`config.mk`:
```
export PLATFORM = ihp-sg13g2
export DESIGN_NAME = rf_tv_modulator_flat
export DESIGN_NICKNAME = d
export VERILOG_FILES = /design/src/rtl/rf_tv_pkg.sv /design/src/rtl/rf_tv_modulator_if.sv /design/src/rtl/rf_sd_gate.sv /design/src/rtl/rf_tv_modulator.sv /design/src/flat_wrapper.sv
export SDC_FILE = /design/constraint.sdc
export NUM_CORES = 1
export LEC_CHECK = 0
export BUFFER_PORTS_ARGS = -buffer_cell sg13g2_buf_2
export CAP_MARGIN = 0
export CORE_UTILIZATION = 60
export CTS_CLUSTER_SIZE = 8
export DETAILED_ROUTE_END_ITERATION = 10
export PLACE_DENSITY_LB_ADDON = 0.08
export SLEW_MARGIN = 20
export SYNTH_ARGS = -nofsm -noshare
export SYNTH_HDL_FRONTEND = slang
export SYNTH_SLANG_ARGS = --single-unit
```
`constraint.sdc`:
```
create_clock -name clkp -period 3.3 [get_ports clkp]
set_clock_uncertainty 0.2 [all_clocks]
set_input_delay 0.33 -clock clkp [delete_from_list [all_inputs] [get_ports clkp]]
set_output_delay 0.33 -clock clkp [all_outputs]
set_load 0.01 [all_outputs]
```
`src/rtl/rf_tv_pkg.sv`:
```
// Shared constants for the 1-bit RF TV modulator:
// channel tuning words at 200 MHz clkp and default AM densities.
package rf_tv_pkg;

    localparam int ACC_W_DEF   = 16;
    localparam int LEVEL_W_DEF = 4;
    localparam int DENS_W_DEF  = 8;

    // 62.25 MHz carrier at 200 MHz clkp
    localparam logic [15:0] FTW_CH4 = 16'd20398;

    // 75 % density at black, 12.5 % asymptote at white
    localparam logic [7:0] DENS_BLACK_DEF = 8'd192;
    localparam logic [7:0] DENS_WHITE_DEF = 8'd32;

endpackage

```
`src/rtl/rf_tv_modulator_if.sv`:
```
// Tuning-word valid/ready channel into the modulator.
// The master offers a word; the slave reports a free pending slot.
interface rf_tv_modulator_if
    import rf_tv_pkg::*;
#(
    parameter int ACC_W = ACC_W_DEF
);
    logic [ACC_W-1:0] ftw_in;
    logic             ftw_valid;
    logic             ftw_ready;

    modport master (
        output ftw_in,
        output ftw_valid,
        input  ftw_ready
    );

    modport slave (
        input  ftw_in,
        input  ftw_valid,
        output ftw_ready
    );
endinterface

```
`src/rtl/rf_sd_gate.sv`:
```
// Sigma-delta pulse gate: converts the video level to a carrier
// pulse density and decides, once per carrier period, pass or drop.
module rf_sd_gate
    import rf_tv_pkg::*;
#(
    parameter int                LEVEL_W    = LEVEL_W_DEF,
    parameter int                DENS_W     = DENS_W_DEF,
    parameter logic [DENS_W-1:0] DENS_BLACK = DENS_BLACK_DEF,
    parameter logic [DENS_W-1:0] DENS_WHITE = DENS_WHITE_DEF
) (
    input  logic               clkp,
    input  logic               rst_n,
    input  logic               step,
    input  logic               sync_n,
    input  logic [LEVEL_W-1:0] video_q,
    output logic               gate
);

    localparam int PW = LEVEL_W + DENS_W;
    localparam logic [DENS_W-1:0] SPAN = DENS_BLACK - DENS_WHITE;

    logic [PW-1:0]     prod;
    logic [DENS_W-1:0] dens;
    logic [DENS_W:0]   sd_n;
    logic [DENS_W-1:0] sd_q, sd_d;
    logic              gate_q, gate_d;

    // Density falls linearly from black toward the white asymptote;
    // decisions happen only on carrier falling edges so a pulse is
    // never chopped mid-half.
    always_comb begin
        prod   = {{DENS_W{1'b0}}, video_q} * {{LEVEL_W{1'b0}}, SPAN};
        dens   = DENS_BLACK - prod[LEVEL_W +: DENS_W];
        sd_n   = {1'b0, sd_q} + {1'b0, dens};
        sd_d   = sd_q;
        gate_d = gate_q;
        if (step) begin
            if (!sync_n) begin
                gate_d = 1'b1;
            end else begin
                gate_d = sd_n[DENS_W];
                sd_d   = sd_n[DENS_W-1:0];
            end
        end
    end

    // Accumulator and gate state
    always_ff @(posedge clkp) begin
        if (!rst_n) begin
            sd_q   <= '0;
            gate_q <= 1'b0;
        end else begin
            sd_q   <= sd_d;
            gate_q <= gate_d;
        end
    end

    assign gate = gate_q;

endmodule

```
`src/rtl/rf_tv_modulator.sv`:
```
// 1-bit RF TV modulator: phase-accumulator square carrier with
// negative AM by pulse gating; tuning words retune at sync tips.
module rf_tv_modulator
    import rf_tv_pkg::*;
#(
    parameter int                ACC_W      = ACC_W_DEF,
    parameter int                LEVEL_W    = LEVEL_W_DEF,
    parameter int                DENS_W     = DENS_W_DEF,
    parameter logic [ACC_W-1:0]  FTW_RESET  = FTW_CH4,
    parameter logic [DENS_W-1:0] DENS_BLACK = DENS_BLACK_DEF,
    parameter logic [DENS_W-1:0] DENS_WHITE = DENS_WHITE_DEF
) (
    input  logic               clkp,
    input  logic               rst_n,
    input  logic               enable,
    input  logic               csync,
    input  logic [LEVEL_W-1:0] video,
    rf_tv_modulator_if.slave   ftw,
    output logic               line_start,
    output logic               rfv
);

    logic               csync_q, csync_dly_q;
    logic [LEVEL_W-1:0] video_q;
    logic               line_start_q;
    logic [ACC_W-1:0]   phase_q, phase_d;
    logic               msb_dly_q;
    logic [ACC_W-1:0]   ftw_act_q;
    logic [ACC_W-1:0]   pend_q;
    logic               pend_full_q;
    logic               rfv_q;
    logic               carrier;
    logic               step;
    logic               gate;
    logic               accept;

    assign carrier = phase_q[ACC_W-1];
    assign step    = msb_dly_q & ~carrier;
    assign phase_d = phase_q + ftw_act_q;
    assign accept  = ftw.ftw_valid & ~pend_full_q;

    // Input synchronisation and sync falling-edge detection
    always_ff @(posedge clkp) begin
        if (!rst_n) begin
            csync_q      <= 1'b1;
            csync_dly_q  <= 1'b1;
            video_q      <= '0;
            line_start_q <= 1'b0;
        end else begin
            csync_q      <= csync;
            csync_dly_q  <= csync_q;
            video_q      <= video;
            line_start_q <= csync_dly_q & ~csync_q;
        end
    end

    // Free-running phase, carrier edge history and gated output
    always_ff @(posedge clkp) begin
        if (!rst_n) begin
            phase_q   <= '0;
            msb_dly_q <= 1'b0;
            rfv_q     <= 1'b0;
        end else begin
            phase_q   <= phase_d;
            msb_dly_q <= carrier;
            rfv_q     <= enable & carrier & gate;
        end
    end

    // One-slot tuning word buffer, committed only at a line start
    // so the carrier frequency never changes inside active video
    always_ff @(posedge clkp) begin
        if (!rst_n) begin
            ftw_act_q   <= FTW_RESET;
            pend_q      <= '0;
            pend_full_q <= 1'b0;
        end else if (accept) begin
            pend_q      <= ftw.ftw_in;
            pend_full_q <= 1'b1;
        end else if (line_start_q && pend_full_q) begin
            ftw_act_q   <= pend_q;
            pend_full_q <= 1'b0;
        end
    end

    rf_sd_gate #(
        .LEVEL_W    (LEVEL_W),
        .DENS_W     (DENS_W),
        .DENS_BLACK (DENS_BLACK),
        .DENS_WHITE (DENS_WHITE)
    ) u_gate (
        .clkp    (clkp),
        .rst_n   (rst_n),
        .step    (step),
        .sync_n  (csync_q),
        .video_q (video_q),
        .gate    (gate)
    );

    assign ftw.ftw_ready = ~pend_full_q;
    assign line_start    = line_start_q;
    assign rfv           = rfv_q;

endmodule
```
`src/flat_wrapper.sv`:
```
// flat-port wrapper written by rule: the top's interface ports become plain ports
module rf_tv_modulator_flat import rf_tv_pkg::*;
#(
    parameter int                ACC_W      = ACC_W_DEF,
    parameter int                LEVEL_W    = LEVEL_W_DEF,
    parameter int                DENS_W     = DENS_W_DEF,
    parameter logic [ACC_W-1:0]  FTW_RESET  = FTW_CH4,
    parameter logic [DENS_W-1:0] DENS_BLACK = DENS_BLACK_DEF,
    parameter logic [DENS_W-1:0] DENS_WHITE = DENS_WHITE_DEF
)
  (clkp, rst_n, enable, csync, video, line_start, rfv, ftw_ftw_in, ftw_ftw_valid, ftw_ftw_ready);
  rf_tv_modulator_if #(.ACC_W(ACC_W)) ftw_i ();
  input  logic clkp;
  input  logic rst_n;
  input  logic enable;
  input  logic csync;
  input  logic [LEVEL_W-1:0] video;
  output logic line_start;
  output logic rfv;
  input wire logic [$bits(ftw_i.ftw_in)-1:0] ftw_ftw_in;
  input wire logic [$bits(ftw_i.ftw_valid)-1:0] ftw_ftw_valid;
  output wire logic [$bits(ftw_i.ftw_ready)-1:0] ftw_ftw_ready;
  assign ftw_i.ftw_in = ftw_ftw_in;
  assign ftw_i.ftw_valid = ftw_ftw_valid;
  assign ftw_ftw_ready = ftw_i.ftw_ready;
  rf_tv_modulator #(.ACC_W(ACC_W), .LEVEL_W(LEVEL_W), .DENS_W(DENS_W), .FTW_RESET(FTW_RESET), .DENS_BLACK(DENS_BLACK), .DENS_WHITE(DENS_WHITE)) u_core (.clkp(clkp), .rst_n(rst_n), .enable(enable), .csync(csync), .video(video), .ftw(ftw_i), .line_start(line_start), .rfv(rfv));
endmodule
```
==> summary.txt, run 1 <==
Outcome
  • Outcome: finished with violations
  • Failing checks: max-fanout violations

Global routing
  • Vias in the first global route: ~3,300
  • Initial antenna violation count: 0
  • Global-route usage over all layers: 0.0826
  • First-pass GRT wire length: around 19 mm
  • Grt total ovfl: 0
  • Largest net degree at the start of global routing: 17

STA
  • Final Hold Fails: 0
  • Hold WS: approximately 0.065 ns
  • RSZ-0062 raised after global routing: no
  • Worst-margin pin slew: between 0.4 and 0.5 ns
  • Max Slew Vio Count: 0
  • Max-fanout violation count: 1
  • Setup TNS: 0 ns
  • Final setup fails: 0
  • Slew HR: 0.829
  • FMAX: ~450 MHz
  • Tmin final: 2.20 ns
  • Final Cycle Share: 0.668

Route
  • Routed Antenna Nets: 0
  • WL per Instance: about 19 um
  • DR DRC count: 0
  • Wirelength, routed: 11.2 mm
  • Vias per cell: ~5.4
  • First DRT Iteration DRCs: 244
  • DR vias: approximately 3,200
  • First-pass iteration count of the detailed router: 4

Synthesis
  • Ys flop type: dfrbpq_1
  • Cell area after synthesis: 6920 um2
  • Simple-gate share of the synthesized area: 0.258
  • Unique masters post-synth: 36
  • Mux contribution to synthesized area: 0.00786
  • Largest family of logic cells by synthesized area: simple AND/OR/NAND/NOR gates
  • Compound-gate portion of the synthesized area: 0.128
  • Average size of a mapped cell: around 15 um2
  • Xor/xnor share of the synthesized area: 0.0797
  • Synthesized flop and latch total: 66
  • Seq/Total Area, Yosys: 0.467
  • Post-Synthesis Cells: about 460
  • Yosys warning count: 1

Worst setup path
  • Worst Setup End Kind: flip-flop
  • Worst Setup Path Type: flip-flop to flip-flop
  • Slowest CP cell: a221oi_1
  • Crit path buffers/inverters: 0
  • Crit-path cells: nor2_2 -> o21ai_1 -> a22oi_1 -> a221oi_1 -> nor4_1 -> nor3_2 -> and4_2 -> a21oi_2 -> nand4_1
  • Top delay family on crit path: compound AO/OA/AOI/OAI gates
  • Critical path peak fanout: 7
  • Critical Path AT: 2.22 ns
  • Max incr delay on CP: 0.44 ns
  • Worst EP required: about 3.3 ns
  • Crit path launch type: flip-flop

Place
  • Cell Count Post-Placement: between 500 and 600
  • IO Port Bufs: 27
  • Final HPWL DP: a little over 8 mm
  • Routability cong.: approximately 0.52

Floorplanning
  • IO Pins: 28
  • Die W: 142 um
  • Cell row count: 28
  • Tap cells: 0
  • Core area: 11,300 um2
  • Die Y: between 100 and 150 um
  • Die Area: between 20,000 and 25,000 um2
  • Initial Util: 0.611

Clock tree
  • H-tree Lvls: 4
  • Worst-path clk slew: about 0.030 ns
  • CTS buffer count: 17
  • Clock sinks: 66
  • Root buf cell: buf_4
  • Worst skew pair latency: 0.33 ns
  • TritonCTS clock tree: done
  • Clock buffer depth: 2
  • Post_cts resized: 0

Cells and area
  • Area added between synthesis and finish: 20.8%
  • Final Non-Filler Cells: approximately 600
  • Nets: approximately 610
  • Fillers: around 520
  • Share of layout cells above drive strength 1: 0.0886
  • Register area: roughly 3200 um2
  • Multi-input logic area: roughly 3300 um2
  • Ant. Diodes: 0

Flow run
  • Maxcap violations: 0

Power and ir drop
  • VDD IR-drop max: ~3.2 mV
  • Power Density: 281 nW/um2
  • Leak: 234 nW

Min path
  • HP Class: flip-flop to flip-flop
[flip-flops by register name, summed over array words and instances (netlist names)]
register and count:
u_core.ftw_act_q 16, u_core.pend_q 16, u_core.phase_q 16, u_core.u_gate.sd_q 7
u_core.video_q 4, u_core.csync_dly_q 1, u_core.csync_q 1, u_core.line_start 1
u_core.msb_dly_q 1, u_core.pend_full_q 1, u_core.rfv 1, u_core.u_gate.gate 1
[cell usage in the layout, fill, tap and decap left out, drive strengths merged, types with 24 or more instances in the layout]
cell type and n:
nand2 70, dfrbpq 66, tiehi 66, buf 66, nor2 46, a21oi 40, inv 34, o21ai 28
xnor2 27, nand2b 26, dlygate4sd3 24
[cell families (layout without fill, tap and decap cells)]
logic type	Yosys count	after routing
AOI/OAI and AO/OA	89	89
xor gates and xnor gates	38	38
and+or+nand+nor	212	212
other	1	66
buffers and inverters	52	124
DFF	66	66
muxes	3	3
[cell usage after synthesis (4+ instances only)]
library cell | number | area (um2)
and2_1 | 13 | 118
buf_1 | 22 | 160
nand2_1 | 69 | 501
nand3_1 | 19 | 172
dfrbpq_1 | 66 | 3230
a22oi_1 | 9 | 97.6
nor2_1 | 45 | 327
nand4_1 | 6 | 65.3
o21ai_1 | 28 | 254
xnor2_1 | 27 | 392
nor3_1 | 8 | 72.6
nor2b_1 | 6 | 54.4
nand2b_1 | 26 | 236
a221oi_1 | 6 | 87.1
inv_1 | 20 | 109
xor2_1 | 11 | 160
buf_2 | 5 | 45.4
a21oi_1 | 39 | 354
a21o_1 | 6 | 76.2
or2_1 | 4 | 36.3
[worst register-to-register path: stages (launching register included)]
cell,delay (ns)
dfrbpq_1,0.23
nor2_2,0.06
o21ai_1,0.21
a22oi_1,0.27
a221oi_1,0.44
nor4_1,0.19
nor3_2,0.18
and4_2,0.22
a21oi_2,0.06
nand4_1,0.05
[worst paths after layout]
check,startpoint,end,slack (ns),depth (start not counted)
worst max-delay path,u_core.ftw_act_q[1]$_SDFFE_PN1P_,u_core.phase_q[14]$_SDFF_PN0_,1.10,9
worst min-delay path,u_core.csync_dly_q$_SDFF_PN1_,u_core.line_start$_SDFF_PN0_,0.06,2
worst max register to register,u_core.ftw_act_q[1]$_SDFFE_PN1P_,u_core.phase_q[14]$_SDFF_PN0_,1.10,9
worst min register to register,u_core.csync_dly_q$_SDFF_PN1_,u_core.line_start$_SDFF_PN0_,0.06,2
[power breakdown]
| group | switching, mW | internal (mW) | total, mW |
|---|---|---|---|
| sequential | 0.0608 | 1.20 | 1.26 |
| clock | 0.231 | 0.378 | 0.609 |
| combinational | 0.255 | 0.227 | 0.482 |
| total | 0.547 | 1.80 | 2.35 |
[cell type report]
type                    instances  area share
tie cells                      66      0.0573
clock buffers                  17      0.0469
repair buffers                 73      0.0952
inverters                      20      0.0130
flip-flops and latches         66       0.387
clock inverters                14     0.00911
multi-input cells             342       0.392
[repair_timing]
action | CTS | global route
hold endpoints to repair | 23 | 1
hold buffers | 23 | 1
setup buffers | 0 | 0
[metrics by stage]
stage                     power (mW)  cell area (um2)   util  setup WS, ns
after detailed placement        1.72             7500  0.662          1.10
after global placement          1.70             7500  0.662          1.22
after floorplan                 1.66             7390      -          1.59
after global routing            2.47             8360  0.738         0.925
final                           2.35             8360  0.738          1.10
after CTS                       2.36             8350  0.737          1.08
[layer usage]
| layer | routed length, um | track usage |
|---|---|---|
| Metal4 | 385 | 0.000692 |
| Metal3 | 4180 | 0.114 |
| Metal5 | 0 | 0 |
| Metal2 | 6650 | 0.229 |
(Power assumes the default switching activity.)
==> run 2, diff against run 1 <==
- CORE_UTILIZATION: 60 -> 54
- clock period: 3.3 -> 1.81 ns (I/O delays scaled with it)
==> run 2 against run 1 <==
The run ends with max-fanout violations, negative setup slack unresolved. Critical path type unchanged. Non-clock buffer count is 58 higher. Sequential cell count is the same. Global-route usage decreased by 0.41 points. Die area up 8.3%. Register-to-register slack worse by 1.1 ns. Critical endpoint is now u_core.phase_q[15]$_SDFF_PN0_. Clock power grew 82%. Utilization down 1.1 points. First-iteration DRC count decreased by 0.82%.
==> summary.txt, run 2 (synthesis results as in run 1) <==
Cells and area
  • Fin area: around 9000 um2
  • Finished Core Util: 0.727
  • Nets: about 670
  • Fillers: 588
  • Area added between synthesis and finish: 29.9%
  • Most frequent cells in the layout: 66 x nand2_1, 66 x buf_1, 66 x tiehi
  • Multi-input logic area: approximately 3400 um2
  • Register area: between 3000 and 4000 um2
  • Ant. Diodes: 0
  • Share of layout cells above drive strength 1: 0.134
  • Regs by FF count: u_core.ftw_act_q x16, u_core.pend_q x16, u_core.phase_q x16
  • Final Non-Filler Cells: between 600 and 700

Route
  • First-pass iteration count of the detailed router: 4
  • Metal3 WL: roughly 4.7 mm
  • Max Used Layer: Metal4
  • DR WL Metal4: about 430 um
  • DR DRC count: 0
  • DR vias: roughly 3,500
  • Wirelength, routed: roughly 12 mm
  • Vias per cell: around 5.3
  • WL per Instance: around 19 um
  • Routed Antenna Nets: 0
  • First DRT Iteration DRCs: 242
  • DRT Metal2 WL: 7.10 mm

STA
  • Max-fanout violation count: 1
  • RSZ-0062 raised after global routing: yes
  • Slew HR: 0.839
  • Worst setup margin: -0.00354 ns
  • Setup TNS: -0.00354 ns
  • Worst-margin pin slew: 0.404 ns
  • Max Slew Vio Count: 0
  • FMAX: approximately 550 MHz
  • Tmin final: 1.81 ns
  • Final Hold Fails: 0
  • Hold WS: 0.0584 ns
  • Final Cycle Share: 1.00
  • Final setup fails: 1

Floorplanning
  • Core area: between 10,000 and 15,000 um2
  • Initial Util: 0.560
  • Tap cells: 0
  • Die Y: 148 um
  • IO Pins: 28
  • Die W: 148 um
  • Cell row count: 29
  • Die Area: approximately 22,000 um2

Clock tree
  • TritonCTS clock tree: done
  • H-tree Lvls: 4
  • Worst skew pair latency: between 0.3 and 0.4 ns
  • Root buf cell: buf_4
  • Clock sinks: 66
  • Clock buffer depth: 2
  • CTS buffer count: 17
  • Worst-path clk slew: 0.03 ns

Worst setup path
  • Max incr delay on CP: approximately 0.21 ns
  • Critical Path AT: around 1.8 ns
  • Critical path peak fanout: 4
  • FF-to-FF setup slack: -0.004 ns
  • Worst Setup End Kind: flip-flop
  • Most common cell type on the critical path: a221oi_1
  • Top delay family on crit path: simple AND/OR/NAND/NOR gates
  • Crit-path cells: a22oi_1 -> or2_2 -> and3_1 -> a221oi_1 -> buf_2 -> buf_1 -> nor4_2 -> nor3_2 -> a221oi_1 -> xnor2_1 -> nor2_1
  • Crit path buffers/inverters: 2
  • Crit path launch type: flip-flop
  • Reg2reg path depth: 11
  • Worst R2R Start: u_core.ftw_act_q[7]$_SDFFE_PN1P_
  • R2r endpoint: u_core.phase_q[15]$_SDFF_PN0_
  • Slowest CP cell: dfrbpq_1
  • Worst EP required: 1.82 ns
  • Worst Setup Path Type: flip-flop to flip-flop
  • Stages on worst setup path: 11

Global routing
  • Grt total ovfl: 0
  • Global-route usage over all layers: 0.0785
  • First-pass GRT wire length: a little under 20 mm
  • Initial antenna violation count: 0
  • Vias in the first global route: 3,368
  • Largest net degree at the start of global routing: 17

Power and ir drop
  • VDD IR-drop max: 12.5 mV
  • Leak: between 200 and 300 nW
  • Overall Power: between 4 and 5 mW
  • Power Density: between 500 and 600 nW/um2

Place
  • Dpl ws: -0.117 ns
  • Routability cong.: 0.489
  • Final HPWL DP: about 8.4 mm
  • Cell Count Post-Placement: ~570
  • Dpl cell area: 7660 um2
  • IO Port Bufs: 27

Flow run
  • Maxcap violations: 0

Min path
  • Hold Path Depth: 2
  • Hold path startpoint: u_core.csync_dly_q$_SDFF_PN1_
  • HP Class: flip-flop to flip-flop
  • Hold path endpoint: u_core.line_start$_SDFF_PN0_

Outcome
  • Failing checks: max-fanout violations, negative setup slack
  • Outcome: finished with violations
[run 2: cell type report]
cell class	instances	share of cell area
repair buffers	131	0.147
flip-flops and latches	66	0.362
tie cells	66	0.0533
clock inverters	14	0.00848
inverters	20	0.0121
clock buffers	17	0.0436
multi-input cells	342	0.374
[run 2: worst min-delay path: stages (launching register included)]
cell and delay [ns]:
dfrbpq_1 0.17, inv_1 0.03, nor2_1 0.03
[run 2: worst max path at each step]
stage	slack, ns	endpoint	from
final	-0.004	u_core.phase_q[15]$_SDFF_PN0_	u_core.ftw_act_q[7]$_SDFFE_PN1P_
after detailed placement	-0.12	u_core.phase_q[14]$_SDFF_PN0_	u_core.phase_q[3]$_SDFF_PN0_
after global placement	-0.06	u_core.phase_q[14]$_SDFF_PN0_	u_core.ftw_act_q[3]$_SDFFE_PN1P_
after CTS	0.00006	u_core.phase_q[15]$_SDFF_PN0_	u_core.ftw_act_q[1]$_SDFFE_PN1P_
after floorplan	0.10	u_core.phase_q[14]$_SDFF_PN0_	u_core.ftw_act_q[0]$_SDFFE_PN0P_
after global routing	-0.13	u_core.u_gate.sd_q[7]$_SDFFE_PN0P_	u_core.video_q[0]$_SDFF_PN0_
[run 2: repair_timing]
action | in CTS | in global routing
setup buffers | 5 | 26
hold endpoints to repair | 24 | 0
pin swaps | 12 | 29
resized for setup | 11 | 21
hold buffers | 29 | 0
endpoints found under the setup margin | 4 | 10
[run 2: layer usage]
| layer | vias up | global-route usage |
|---|---|---|
| Metal5 | - | 0 |
| Metal4 | 0 | 0 |
| Metal3 | 90 | 0.112 |
| Metal2 | 1505 | 0.214 |
| Metal1 | 1888 | - |
[run 2: report_power, final]
group | total (mW) | internal [mW] | switching (mW)
Sequential | 2.29 | 2.19 | 0.106
Combinational | 1.12 | 0.562 | 0.554
Clock | 1.11 | 0.688 | 0.426
Total | 4.52 | 3.44 | 1.09
==> run 3, diff against run 2 <==
- ABC_AREA: unset -> 1
- CORE_UTILIZATION: 54 -> 53
==> run 3 against run 2 <==
The run ends with max-fanout violations unresolved. Via count is 19% lower. Fmax grew 2.3%. Synthesized area decreased by 12%. Critical path depth is 7 higher. Clock power about the same. Hold slack hardly changed. Critical path type unchanged.
==> summary.txt, run 3 <==
STA
  • Max Slew Vio Count: 0
  • Final Hold Fails: 0
  • Tmin final: approximately 1.8 ns
  • Worst setup margin: between 0.03 and 0.04 ns
  • Final setup fails: 0
  • RSZ-0062 raised after global routing: yes
  • Hold WS: between 0.05 and 0.06 ns
  • Max-fanout violation count: 1
  • Worst-margin pin slew: 0.286 ns
  • Slew HR: 0.886
  • Final Cycle Share: 0.979
  • FMAX: roughly 560 MHz

Place
  • IO Port Bufs: 27
  • Dpl cell area: around 6800 um2
  • Dpl ws: 0.0437 ns
  • Final HPWL DP: roughly 7 mm
  • Routability cong.: ~0.48

Cells and area
  • Most frequent cells in the layout: 80 x inv_1, 66 x tiehi, 61 x dfrbpq_1
  • Commonest non-fill, non-tap cell in the layout: inv_1
  • Ant. Diodes: 0
  • Nets: around 600
  • Finished Core Util: 0.719
  • Area added between synthesis and finish: 28.9%
  • Regs by FF count: u_core.ftw_act_q x16, u_core.pend_q x16, u_core.phase_q x16
  • Share of layout cells above drive strength 1: 0.125
  • Fin area: 7820 um2

Clock tree
  • H-tree Lvls: 4
  • Root buf cell: buf_4
  • Worst skew pair latency: 0.33 ns
  • Worst-path clk slew: roughly 0.030 ns
  • TritonCTS clock tree: done
  • Clock buffer depth: 2
  • Clock sinks: 66
  • CTS buffer count: 17

Worst setup path
  • Max incr delay on CP: roughly 0.20 ns
  • Crit path buffers/inverters: 0
  • Critical path peak fanout: 3
  • Worst EP required: approximately 1.8 ns
  • Crit-path cells: nand2_2 -> o21ai_1 -> nand2_2 -> nand2_2 -> nand2_2 -> nand3_1 -> nand3_1 -> nand2_1 -> nand3_1 -> nand2_2 -> nand2_2 -> nand3_1 -> nand3_1 -> nand2b_1 -> nand2_2 -> nand2_2 -> nand2_2 -> nor2_1
  • Worst Setup End Kind: flip-flop
  • Most common cell type on the critical path: nand2_2
  • Top delay family on crit path: simple AND/OR/NAND/NOR gates
  • Worst Setup Path Type: flip-flop to flip-flop
  • Slowest CP cell: dfrbpq_2
  • Crit path launch type: flip-flop
  • Critical Path AT: between 1.5 and 2 ns

Route
  • DR vias: between 2,000 and 3,000
  • Vias per cell: 4.92
  • First-pass iteration count of the detailed router: 4
  • First DRT Iteration DRCs: approximately 150
  • DR DRC count: 0
  • Routed Antenna Nets: 0
  • Wirelength, routed: 9.60 mm
  • WL per Instance: 16.8 um

Power and ir drop
  • VDD IR-drop max: roughly 4.3 mV
  • Overall Power: between 3 and 4 mW
  • Leak: 243 nW
  • Power Density: around 510 nW/um2

Floorplanning
  • Initial Util: 0.558
  • Die Area: between 20,000 and 25,000 um2
  • Tap cells: 0
  • IO Pins: 28
  • Core area: ~11,000 um2
  • Die W: approximately 140 um
  • Die Y: around 140 um
  • Cell row count: 27

Synthesis
  • Post-synth top cells: 66 x dfrbpq_1, 66 x inv_1, 52 x a21oi_1, 52 x o21ai_1, 46 x nand2_1
  • Average size of a mapped cell: roughly 15 um2
  • Yosys warning count: 1
  • Ys flop type: dfrbpq_1
  • Mux contribution to synthesized area: 0
  • Yosys top cell by area: dfrbpq_1
  • Top area cells in the synthesized netlist: dfrbpq_1 53%, a21oi_1 7.8%, o21ai_1 7.8%, inv_1 5.9%, nand2_1 5.5%
  • Xor/xnor share of the synthesized area: 0.0526
  • Largest family of logic cells by synthesized area: simple AND/OR/NAND/NOR gates
  • Post-Synthesis Cells: between 400 and 500
  • Proportion of netlist area held by the largest area contributor: 0.533
  • Simple-gate share of the synthesized area: 0.172
  • Synthesized flop and latch total: 66
  • Unique masters post-synth: 23
  • Seq/Total Area, Yosys: 0.533
  • Cell area after synthesis: 6070 um2
  • Compound-gate portion of the synthesized area: 0.162

Global routing
  • Grt total ovfl: 0
  • Vias in the first global route: roughly 2,900
  • Initial antenna violation count: 0
  • Largest net degree at the start of global routing: 17
  • Global-route usage over all layers: 0.0713
  • First-pass GRT wire length: about 16 mm

Outcome
  • Failing checks: max-fanout violations
  • Outcome: finished with violations

Min path
  • HP Class: flip-flop to flip-flop

Flow run
  • Maxcap violations: 0
[run 3: changes by cell type after synthesis, sizes merged, moves of 9 or more]
| cell | change |
|---|---|
| a21oi | +12 |
| and2 | -11 |
| xnor2 | -13 |
| inv | +46 |
| a22oi | -9 |
| nand2 | -13 |
| nand2b | -17 |
| buf | -18 |
| nor2 | -18 |
| nand3 | -12 |
| o21ai | +24 |
[run 3: logic make-up (layout without fill, tap and decap cells)]
kind of cell / after synthesis / in the layout
xor gates and xnor gates: 22 / 22
DFF: 66 / 66
AOI/OAI and AO/OA: 107 / 107
buffers and inverters: 80 / 183
other: 1 / 66
and+or+nand+nor: 126 / 126
[run 3: layout make-up]
| type | instances | area [um2] |
|---|---|---|
| flip-flops and latches | 66 | 3240 |
| clock inverters | 14 | 76.2 |
| tie cells | 66 | 479 |
| inverters | 66 | 359 |
| repair buffers | 86 | 896 |
| fillers | 495 | 3060 |
| multi-input cells | 255 | 2380 |
| clock buffers | 17 | 392 |
[run 3: worst paths after layout]
kind | start | to | slack [ns] | cells past startpoint
setup / recovery | u_core.ftw_act_q[0]$_SDFFE_PN0P_ | u_core.phase_q[14]$_SDFF_PN0_ | 0.04 | 18
hold / removal | u_core.csync_dly_q$_SDFF_PN1_ | u_core.line_start$_SDFF_PN0_ | 0.06 | 1
setup reg to reg | u_core.ftw_act_q[0]$_SDFFE_PN0P_ | u_core.phase_q[14]$_SDFF_PN0_ | 0.04 | 18
hold reg to reg | u_core.csync_dly_q$_SDFF_PN1_ | u_core.line_start$_SDFF_PN0_ | 0.06 | 1
[run 3: report_power, final]
group	internal [mW]	switching (mW)	total, mW
Sequential	2.16	0.0631	2.22
Combinational	0.281	0.351	0.632
Clock	0.689	0.419	1.11
[run 3: routing by layer]
layer | wire [um] | vias to the layer above | track usage
Metal5 | 35 | - | 0
Metal4 | 233 | 4 | 0
Metal3 | 3890 | 43 | 0.108
Metal2 | 5440 | 1170 | 0.186
Metal1 | - | 1588 | -
[run 3: stage by stage]
step	cells	setup TNS [ns]
3_3_place_gp	502	0
4_1_cts	557	0
2_1_floorplan	467	0
5_1_grt	570	-0.284
3_5_place_dp	502	0
6_report	570	0
[run 3: what timing repair did]
item	in CTS	in global routing
setup buffers	0	13
endpoints found under the hold margin	27	0
hold buffers	24	0
resized for setup	0	12
setup endpoints to repair	0	4
